<file path="src/rtl/demux4_tdm.sv">
// demux4_tdm: 1-to-4 time-division demultiplexer.
// Collects one serial bit per valid beat. A beat with sof=1 marks slot 0.
// Slots 0..3 go into a shadow register. All four outputs a..d are loaded
// together on the 4th beat, and frame_valid pulses for one cycle.
// A restart mid-frame, or more than TIMEOUT idle clocks inside a frame,
// aborts the frame and pulses frame_err. The outputs keep their old values.
// Optional build macro DEMUX4_PARITY_EN: each frame carries a 5th beat that
// holds even parity over slots 0..3. It is checked in a CHECK state before
// the outputs are loaded.
module demux4_tdm #(
  parameter int TIMEOUT = 255,
  parameter int TO_W    = 16
) (
  input  logic       clk,
  input  logic       rst,
  input  logic       din,
  input  logic       din_valid,
  input  logic       sof,
  output logic       a,
  output logic       b,
  output logic       c,
  output logic       d,
  output logic [1:0] slot,
  output logic       busy,
  output logic       frame_valid,
  output logic       frame_err
);

`ifdef DEMUX4_PARITY_EN
  typedef enum logic [1:0] {IDLE, RECV, CHECK} state_t;
`else
  typedef enum logic [1:0] {IDLE, RECV} state_t;
`endif

  // An idle cycle seen while the counter holds TIMEOUT-1 is the TIMEOUT-th one.
  localparam logic [TO_W-1:0] TO_LAST = TO_W'(TIMEOUT - 1);

  state_t          state;
  logic [3:0]      shadow;
  logic [TO_W-1:0] to_cnt;

`ifdef DEMUX4_PARITY_EN
  // Even parity: the parity beat must equal the XOR of the four data slots.
  function automatic logic parity_ok(input logic [3:0] data, input logic pbit);
    return pbit == ^data;
  endfunction
`endif

  // Frame state machine. Every output is registered here.
  always_ff @(posedge clk) begin
    if (rst) begin
      state       <= IDLE;
      shadow      <= '0;
      to_cnt      <= '0;
      slot        <= 2'd0;
      busy        <= 1'b0;
      frame_valid <= 1'b0;
      frame_err   <= 1'b0;
      a           <= 1'b0;
      b           <= 1'b0;
      c           <= 1'b0;
      d           <= 1'b0;
    end else begin
      frame_valid <= 1'b0;
      frame_err   <= 1'b0;
      case (state)
        IDLE: begin
          to_cnt <= '0;
          if (din_valid && sof) begin
            shadow[0] <= din;
            slot      <= 2'd1;
            busy      <= 1'b1;
            state     <= RECV;
          end
        end
        default: begin
          if (din_valid && sof) begin
            // Premature restart: drop the partial frame and take this beat as slot 0.
            frame_err <= 1'b1;
            shadow[0] <= din;
            slot      <= 2'd1;
            to_cnt    <= '0;
            state     <= RECV;
          end else if (din_valid) begin
            to_cnt <= '0;
`ifdef DEMUX4_PARITY_EN
            if (state == CHECK) begin
              if (parity_ok(shadow, din)) begin
                a           <= shadow[0];
                b           <= shadow[1];
                c           <= shadow[2];
                d           <= shadow[3];
                frame_valid <= 1'b1;
              end else begin
                frame_err <= 1'b1;
              end
              slot  <= 2'd0;
              busy  <= 1'b0;
              state <= IDLE;
            end else if (slot == 2'd3) begin
              // Slot stays at 3 while the parity beat is awaited.
              shadow[3] <= din;
              state     <= CHECK;
            end else begin
              shadow[slot] <= din;
              slot         <= slot + 2'd1;
            end
`else
            if (slot == 2'd3) begin
              // Slot 3 bypasses the shadow so all four outputs load on this edge.
              a           <= shadow[0];
              b           <= shadow[1];
              c           <= shadow[2];
              d           <= din;
              frame_valid <= 1'b1;
              slot        <= 2'd0;
              busy        <= 1'b0;
              state       <= IDLE;
            end else begin
              shadow[slot] <= din;
              slot         <= slot + 2'd1;
            end
`endif
          end else if (to_cnt == TO_LAST) begin
            frame_err <= 1'b1;
            to_cnt    <= '0;
            slot      <= 2'd0;
            busy      <= 1'b0;
            state     <= IDLE;
          end else begin
            to_cnt <= to_cnt + 1'b1;
          end
        end
      endcase
    end
  end

endmodule

</file>
<file path="config.mk">
export PLATFORM = asap7
export DESIGN_NAME = demux4_tdm
export DESIGN_NICKNAME = d
export VERILOG_FILES = /design/src/rtl/demux4_tdm.sv
export SDC_FILE = /design/constraint.sdc
export NUM_CORES = 1
export LEC_CHECK = 0
export ABC_AREA = 1
export BUFFER_PORTS_ARGS = -buffer_cell BUFx2_ASAP7_75t_R
export CORE_MARGIN = 1
export CORE_UTILIZATION = 40
export CORNER = BC
export DETAILED_ROUTE_END_ITERATION = 7
export SYNTH_ARGS = -nofsm -noshare
export SYNTH_HDL_FRONTEND = slang
export SYNTH_SLANG_ARGS = --single-unit
</file>
<file path="constraint.sdc">
# times in ps, capacitances in fF
create_clock -name clk -period 193 [get_ports clk]
set_clock_uncertainty 5 [all_clocks]
set_input_delay 0 -clock clk [delete_from_list [all_inputs] [get_ports clk]]
set_output_delay 0 -clock clk [all_outputs]
set_load 5 [all_outputs]
</file>
* Word level (Yosys, flattened, before mapping)
Index checks and enable logic that the tools add are counted.
Cells by class: add/subtract/negate cells 2, order comparisons 2, equal/unequal tests 6, multiplexer cells 28, bitwise gates (word level) 4, reductions and logical operators 14
Operators by type and width (count):
- two-way mux 2 bit | 10
- adder 16 x 1 -> 16 bit, second input constant | 1
- equality test 16 x 8 -> 1 bit, second input constant | 1
- two-way mux 1 bit | 16
- AND reduction 4 bit | 3
- AND reduction 3 bit | 2
- OR reduction 5 bit | 1
- bitwise mux 4 bit | 1
- != test 2 bit, second input constant | 2
- inverter 1 bit | 4
- OR reduction 4 bit | 1
- < comparator 2 x 3 -> 1 bit, second input constant | 1
- != test 3 x 1 -> 1 bit, second input constant | 1
- nonzero test 3 bit | 1
- adder 2 x 1 -> 2 bit, second input constant | 1
- demux 1 bit (select 2 bit) | 1
- equality test 2 bit, second input constant | 1
- >= comparator 2 x 1 -> 1 bit, second input constant | 1
- logical AND 1 bit | 2
- logical NOT 2 bit | 1
- != test 2 x 1 -> 1 bit, second input constant | 1
- AND reduction 2 bit | 1
- nonzero test 2 bit | 1
- OR reduction 2 bit | 1
Storage, ports and cells: bits in registers 31, bits of input ports 5, output and inout bits 9, word-level logic and storage cells 68

* Longest topological paths before layout
Gate-level depths: netlist (run 1).
depth in word-level cells 9, gate-level depth with buffers 8, gate-level depth less buffers 8

* Worst setup path after synthesis (run 1)
OpenSTA, ideal clock, no wires.
path type register to register, from reg to_cnt[6], to reg to_cnt[1], library setup time 15.1 ps, arrival time 158.0 ps, data required time 172.9 ps, setup slack 14.9 ps, stages on the path, launching flop included 9, path buffers 1, period minus slack after synthesis 178.1 ps, cells stage by stage DFFHQNx1 NOR2x2 NAND2x2 INVx2 NAND2x1 OAI21x1 NOR2x2 BUFx6f AND3x4
Between the ends: longest elaborated chain between the ends 2
RTL lines:
- from (decl) | line 40 | logic [TO_W-1:0] to_cnt;
- from (signal assigned) | line 131 | to_cnt <= to_cnt + 1'b1;
- equality test 16 x 8 -> 1 bit | line 124 | end else if (to_cnt == TO_LAST) begin
- OR reduction 5 bit (no source line)
Every way passes these cells. A chain may end at the register's enable or synchronous reset.

* Final worst setup path (run 1)
from reg to_cnt[4], to reg to_cnt[15]
Between the ends: longest elaborated chain between the ends 2, elaborated cells between the ends (all ways) 3, those cells by class add/sub (1); eq/ne (1); reduce/logical (1)
RTL lines:
- parallel branches: the longest is 2 deep, another holds adder 16 x 1 -> 16 bit
Parallel ways; which one is timed is not known.

==> metrics.txt, run 1 <==
die area=91.70 um2; Yosys cell types=23; pin count of the biggest net entering global routing=14; main combinational cell family by area after synthesis=simple AND/OR/NAND/NOR gates; most used routing layer=M3; gpl congestion=0.5133; post-synth top area cell=DFFHQNx1; worst path buffer plus inverter count=2; layout cell share with drive strength beyond 1=31.00%; clk sinks=29; # hold bufs at CTS=12; cell mode on critical path=NOR2x2; total power=0.0004502 W; relative slew slack=81.66%; Max Transition Viols Final=0; RSZ-0062 raised after global routing=no; height of the chip=9.576 um; M2 Usage GRT=10.47%; Port Buffers=13; clock period minus final worst setup slack=185.0 ps; first-pass GRT wire length=592 um; CP max-delay cell=DFFHQNx1; vias post-DR=1,542; routed len/inst=1.212 um; DP Wirelength=270.8 um; drt drc=0; Crit Path Max Fanout=13; CP endpoint kind=flip-flop; slew of the pin with the lowest slew margin=58.69 ps; area occupied by multi-input gates=12.31 um2; M3 usage=10.53%; simple-gate share of the synthesized area=38.10%; worst reg2reg path depth=8; Synthesized Nets=198; maximum vdd drop=2.981 mV; r2r setup slk=8 ps; Crit. Startpoint=to_cnt[4]$_SDFF_PP0_; filler cell count=287; Leak=16.61 nW; xor and xnor area share after synthesis=1.397%; compound-gate portion of the synthesized area=14.10%; setup bufs post-CTS=0; routed vias/inst=5.449; Worst Hold Launch=din_valid; Syn-to-layout area delta=19.56%; Synth Warn #=1; WP data arrival=206 ps; Antenna Nets Post-Route=0; post-synth top area share=36.83%; cts repair resizes=0; ANT cells=0; Mapped Area=22.96 um2; # IOs=14; Final #Nets=233; die width=9.576 um; power per cell area=16,400 mW/mm2; 1st-iter DRT viols=21; hold path depth=4; Clock Latency Late Sink=37 ps; Max clock buf depth=2; Crit path max-delay family=simple AND/OR/NAND/NOR gates; post-layout util=50.17%; post-synthesis adder-cell area fraction=0%; worst stage delay on the critical path=50 ps; Final Cell Area=27.45 um2; CP required=214 ps; critical path class=reg -> reg; GR Util M4=2.190%; post-synthesis register bit count=29; CP startpoint kind=flip-flop; Hold Crit Endpoint=to_cnt[0]$_SDFF_PP0_; TritonCTS Buffers=5; core area=54.72 um2; status=complete, no violations; fmax=5405 MHz; crit path cell chain=NOR2x2, NAND2x2, INVx2, NAND2x1, OAI21x1, NOR2x2, INVx1, AOI21x1; FF+latch area=8.456 um2; grt ovf=0; site row count=27; Initial Util=41.97%; worst min path class=in -> reg; synth top area cells=DFFHQNx1 (37%), NAND2x1 (11%), INVx1 (7.4%); setup TNS=0 ps; H-tree depth=2; Post-DP Area=25.75 um2; Max Cap Viol=0; Setup Viol. Count Final=0; Initial DRT Pass Iterations=2; fin crit share=95.86%; Clk Tree Root Cell=BUFx2; Total GRT Usage=5.136%; vias in the first global route=1,488; TritonCTS clock tree=built; clk slew on worst S/H paths=22 ps; capturing point of the worst reg2reg path=to_cnt[15]$_SDFF_PP0_; worst reg2reg path startpoint=to_cnt[4]$_SDFF_PP0_; final hold vios=0; Seq/Total Area, Yosys=36.83%; Cells after Synth=193; Post-Synthesis Mean Instance Area=0.1190 um2; Routed WL=343 um
area by class of cell:
class / count / share of cell area, %
clock buffer: 8 / 3.027
inverter: 40 / 6.426
multi-input combinational: 119 / 44.82
sequential: 29 / 30.80
tap: 54 / 5.736
timing repair buffer: 33 / 9.187
metrics by stage:
| step | worst slack (ps) | hold WS [ps] | instances |
|---|---|---|---|
| after global routing | 1.552 | 2.011 | 283 |
| after CTS | 8.381 | 0.7894 | 283 |
| final | 7.991 | 1.662 | 283 |
| after floorplan | 14.86 | 0.5738 | 193 |
| after detailed placement | 11.09 | 15.95 | 263 |
| after global placement | 13.47 | 15.74 | 263 |
logic make-up after synthesis:
logic type / Yosys count
buffers and inverters: 45
flip-flops: 29
AO/OA/AOI/OAI: 30
AND/OR/NAND/NOR: 87
XOR/XNOR: 2
where the power goes:
group	total (W)	leakage, nW	internal [W]	switching, W
clock	0.000176	0.620	0.0000943	0.0000817
sequential	0.000232	4.77	0.000229	0.00000319
combinational	0.0000418	11.2	0.0000167	0.0000251
synth_stat cells:
cell type,count
AND3x1,12
XOR2x2,2
OR2x4,1
INVx1,39
NOR2x2,4
AND3x4,1
DFFHQNx1,29
AOI21x1,10
AND4x1,2
OA21x2,10
AND2x2,7
NAND2x2,2
NOR3x1,3
OR4x1,2
NAND3x1,5
NAND2x1,29
OR2x2,2
BUFx2,4
NOR2x1,17
OAI21x1,6
BUFx6f,1
INVx2,1
AO21x1,4
placed cells by master (no fill, tap or decap), types with 5 or more instances in the layout:
| master | netlist | layout |
|---|---|---|
| BUFx3 | 0 | 8 |
| NOR2x1 | 17 | 17 |
| AOI21x1 | 10 | 10 |
| DFFHQNx1 | 29 | 29 |
| AND3x1 | 12 | 12 |
| INVx1 | 39 | 39 |
| OAI21x1 | 6 | 6 |
| OA21x2 | 10 | 10 |
| NAND3x1 | 5 | 5 |
| AND2x2 | 7 | 7 |
| BUFx2 | 4 | 30 |
| NAND2x1 | 29 | 29 |
metal layers:
metal / routed length (um) / vias up
M7: 0 / -
M6: 0 / 0
M5: 11 / 0
M4: 24 / 18
M3: 169 / 55
M2: 138 / 807
M1: - / 662
state kept, by name, indices dropped and copies added (netlist names):
signal / count
state: 1
frame_err: 1
shadow: 3
d: 1
c: 1
to_cnt: 16
frame_valid: 1
busy: 1
b: 1
slot: 2
a: 1
worst reg2reg max path, stage delays in order (launching register included):
cell	delay [ps]
DFFHQNx1	50
NOR2x2	18
NAND2x2	14
INVx2	6
NAND2x1	8
OAI21x1	12
NOR2x2	24
INVx1	25
AOI21x1	14
worst max-delay path by stage:
| stage | depth (start not counted) | slack, ps | endpoint |
|---|---|---|---|
| floorplan | 8 | 15 | to_cnt[1]$_SDFF_PP0_ |
| global placement | 8 | 13 | to_cnt[13]$_SDFF_PP0_ |
| detailed placement | 8 | 11 | to_cnt[15]$_SDFF_PP0_ |
| CTS | 8 | 8 | to_cnt[15]$_SDFF_PP0_ |
| global route | 8 | 2 | to_cnt[15]$_SDFF_PP0_ |
| finish | 8 | 8 | to_cnt[15]$_SDFF_PP0_ |
No activity file was read; power rests on OpenSTA's default activity.
==> run 2: changes to the inputs <==
Settings changed: HOLD_SLACK_MARGIN set to 5.0.
==> metrics.txt, run 2 (synthesized netlist as in run 1, its figures left out) <==
clk slew on worst S/H paths=21 ps (about the same); Placed Instances=263 (unchanged); CP required=218 ps (+4 ps); fmax=5382 MHz (-0.44%); H-tree depth=2 (unchanged); Routed WL=354 um (+3.2%); M3 WL=174 um (+3.0%); TritonCTS Buffers=5 (unchanged); Max Transition Viols Final=0 (unchanged); biggest regs=to_cnt (16), shadow (3), slot (2); post-layout util=51.03% (+0.85 points); M2 WL=135 um (-2.2%); r2r setup slk=7 ps (about the same); max reg flops=16 (unchanged); CP endpoint kind=flip-flop; Setup Viol. Count Final=0 (unchanged); relative slew slack=81.39% (-0.27 points); 1st-iter DRT viols=39 (+86%); total power=0.0004525 W (+0.51%); TritonCTS clock tree=built; M4 wire length=30 um (+25%); first-pass GRT wire length=598 um (+1.0%); DP Wirelength=270.8 um (unchanged); Antenna Nets Post-Route=0 (unchanged); Clk Tree Root Cell=BUFx2; RSZ-0062 raised after global routing=no; Max Used Layer=M5; setup TNS=0 ps (unchanged); WP data arrival=211 ps (+5 ps); height of the chip=9.576 um (unchanged); critical path class=reg -> reg; power per cell area=16,210 mW/mm2 (-1.2%); site row count=27 (unchanged); worst min path class=in -> reg; CP startpoint kind=flip-flop; drt drc=0 (unchanged); final hold vios=0 (unchanged); cts repair resizes=0 (unchanged); Total GRT Usage=5.192% (+0.056 points); Crit Path Max Fanout=4 (-9); # IOs=14 (unchanged); fin crit share=96.28% (+0.42 points); most common cell after layout, fill and taps aside=INVx1; grt ovf=0 (unchanged); Final #Nets=239 (+2.6%); status=complete, no violations; pin count of the biggest net entering global routing=14 (unchanged); core area=54.72 um2 (unchanged); clock period minus final worst setup slack=185.8 ps (+0.8105 ps); layout cell share with drive strength beyond 1=32.77% (+1.8 points); maximum vdd drop=2.984 mV (about the same); highest-count cells in the layout ignoring fill and taps=INVx1 (39), BUFx2 (34), NAND2x1 (29), DFFHQNx1 (29), NOR2x1 (17); Initial DRT Pass Iterations=2 (unchanged); routed vias/inst=5.471 (+0.40%); slew of the pin with the lowest slew margin=59.54 ps (+0.8530 ps); Cell Count, Final, Fillers Out=289 (+2.1%); Leak=16.98 nW (+2.2%); Port Buffers=13 (unchanged); Max Cap Viol=0 (unchanged); die area=91.70 um2 (unchanged); ANT cells=0 (unchanged); Initial Util=41.97% (unchanged); clk sinks=29 (unchanged); vias in the first global route=1,514 (+1.7%); Syn-to-layout area delta=21.59%; routed len/inst=1.225 um (+1.1%); Clock Latency Late Sink=37 ps (about the same); vias post-DR=1,581 (+2.5%); Most flops, register=to_cnt; gpl congestion=0.5133 (unchanged); die width=9.576 um (unchanged); Max clock buf depth=2 (unchanged)
[run 2: cell types whose count changed in the layout (fill, tap and decap cells not counted)]
cell   before  now
BUFx3       8   10
BUFx2      30   34
[run 2: worst max-delay path, stage by stage (launching register included)]
cell	delay (ps)
DFFHQNx1	50
NOR2x2	17
NAND2x2	14
BUFx3	17
NOR2x1	10
AOI21x1	18
OAI21x1	9
BUFx2	16
AOI21x1	7
BUFx2	15
[run 2: report_power, final]
| group | switching [W] | leakage [nW] | internal [W] | total (W) |
|---|---|---|---|---|
| clock | 0.0000810 | 0.620 | 0.0000943 | 0.000175 |
| sequential | 0.00000320 | 4.77 | 0.000229 | 0.000232 |
| combinational | 0.0000259 | 11.6 | 0.0000189 | 0.0000448 |
| total | 0.000110 | 17.0 | 0.000342 | 0.000453 |
[run 2: per-stage QoR]
step                      hold slack, ps  cell area (um2)  setup WS [ps]
after floorplan                   0.5738            22.96          14.86
after global placement             15.74            25.75          13.47
after detailed placement           15.95            25.75          11.09
after CTS                          8.333            27.75          5.674
after global routing               8.491            27.92          1.609
final                              10.27            27.92          7.180
[run 2: metal layers]
layer | up-vias | track usage [%]
M6 | 0 | 0
M7 | - | 0
M1 | 674 | -
M4 | 18 | 2.190
M3 | 64 | 10.67
M5 | 0 | 1.906
M2 | 825 | 10.51
[run 2: layout make-up]
class                           count  area (um2)
Clock buffer                        8      0.8311
Multi-Input combinational cell    119       12.31
Timing Repair Buffer               39       2.989
Fill cell                         285       26.80
Sequential cell                    29       8.456
Inverter                           40       1.764
Tap cell                           54       1.575
[run 2: worst paths after layout]
check	to	startpoint	cells after the start
setup / recovery	slot[0]$_SDFFE_PP0P_	to_cnt[4]$_SDFF_PP0_	9
hold / removal	shadow[2]$_SDFFE_PP0P_	din	5
setup reg to reg	slot[0]$_SDFFE_PP0P_	to_cnt[4]$_SDFF_PP0_	9
hold reg to reg	a$_SDFFE_PP0P_	shadow[0]$_SDFFE_PP0P_	2
[run 2: repair_timing]
item,4_1_cts,5_1_grt
hold buffers,16,0
endpoints found under the setup margin,0,1
setup buffers,0,2
endpoints found under the hold margin,14,0
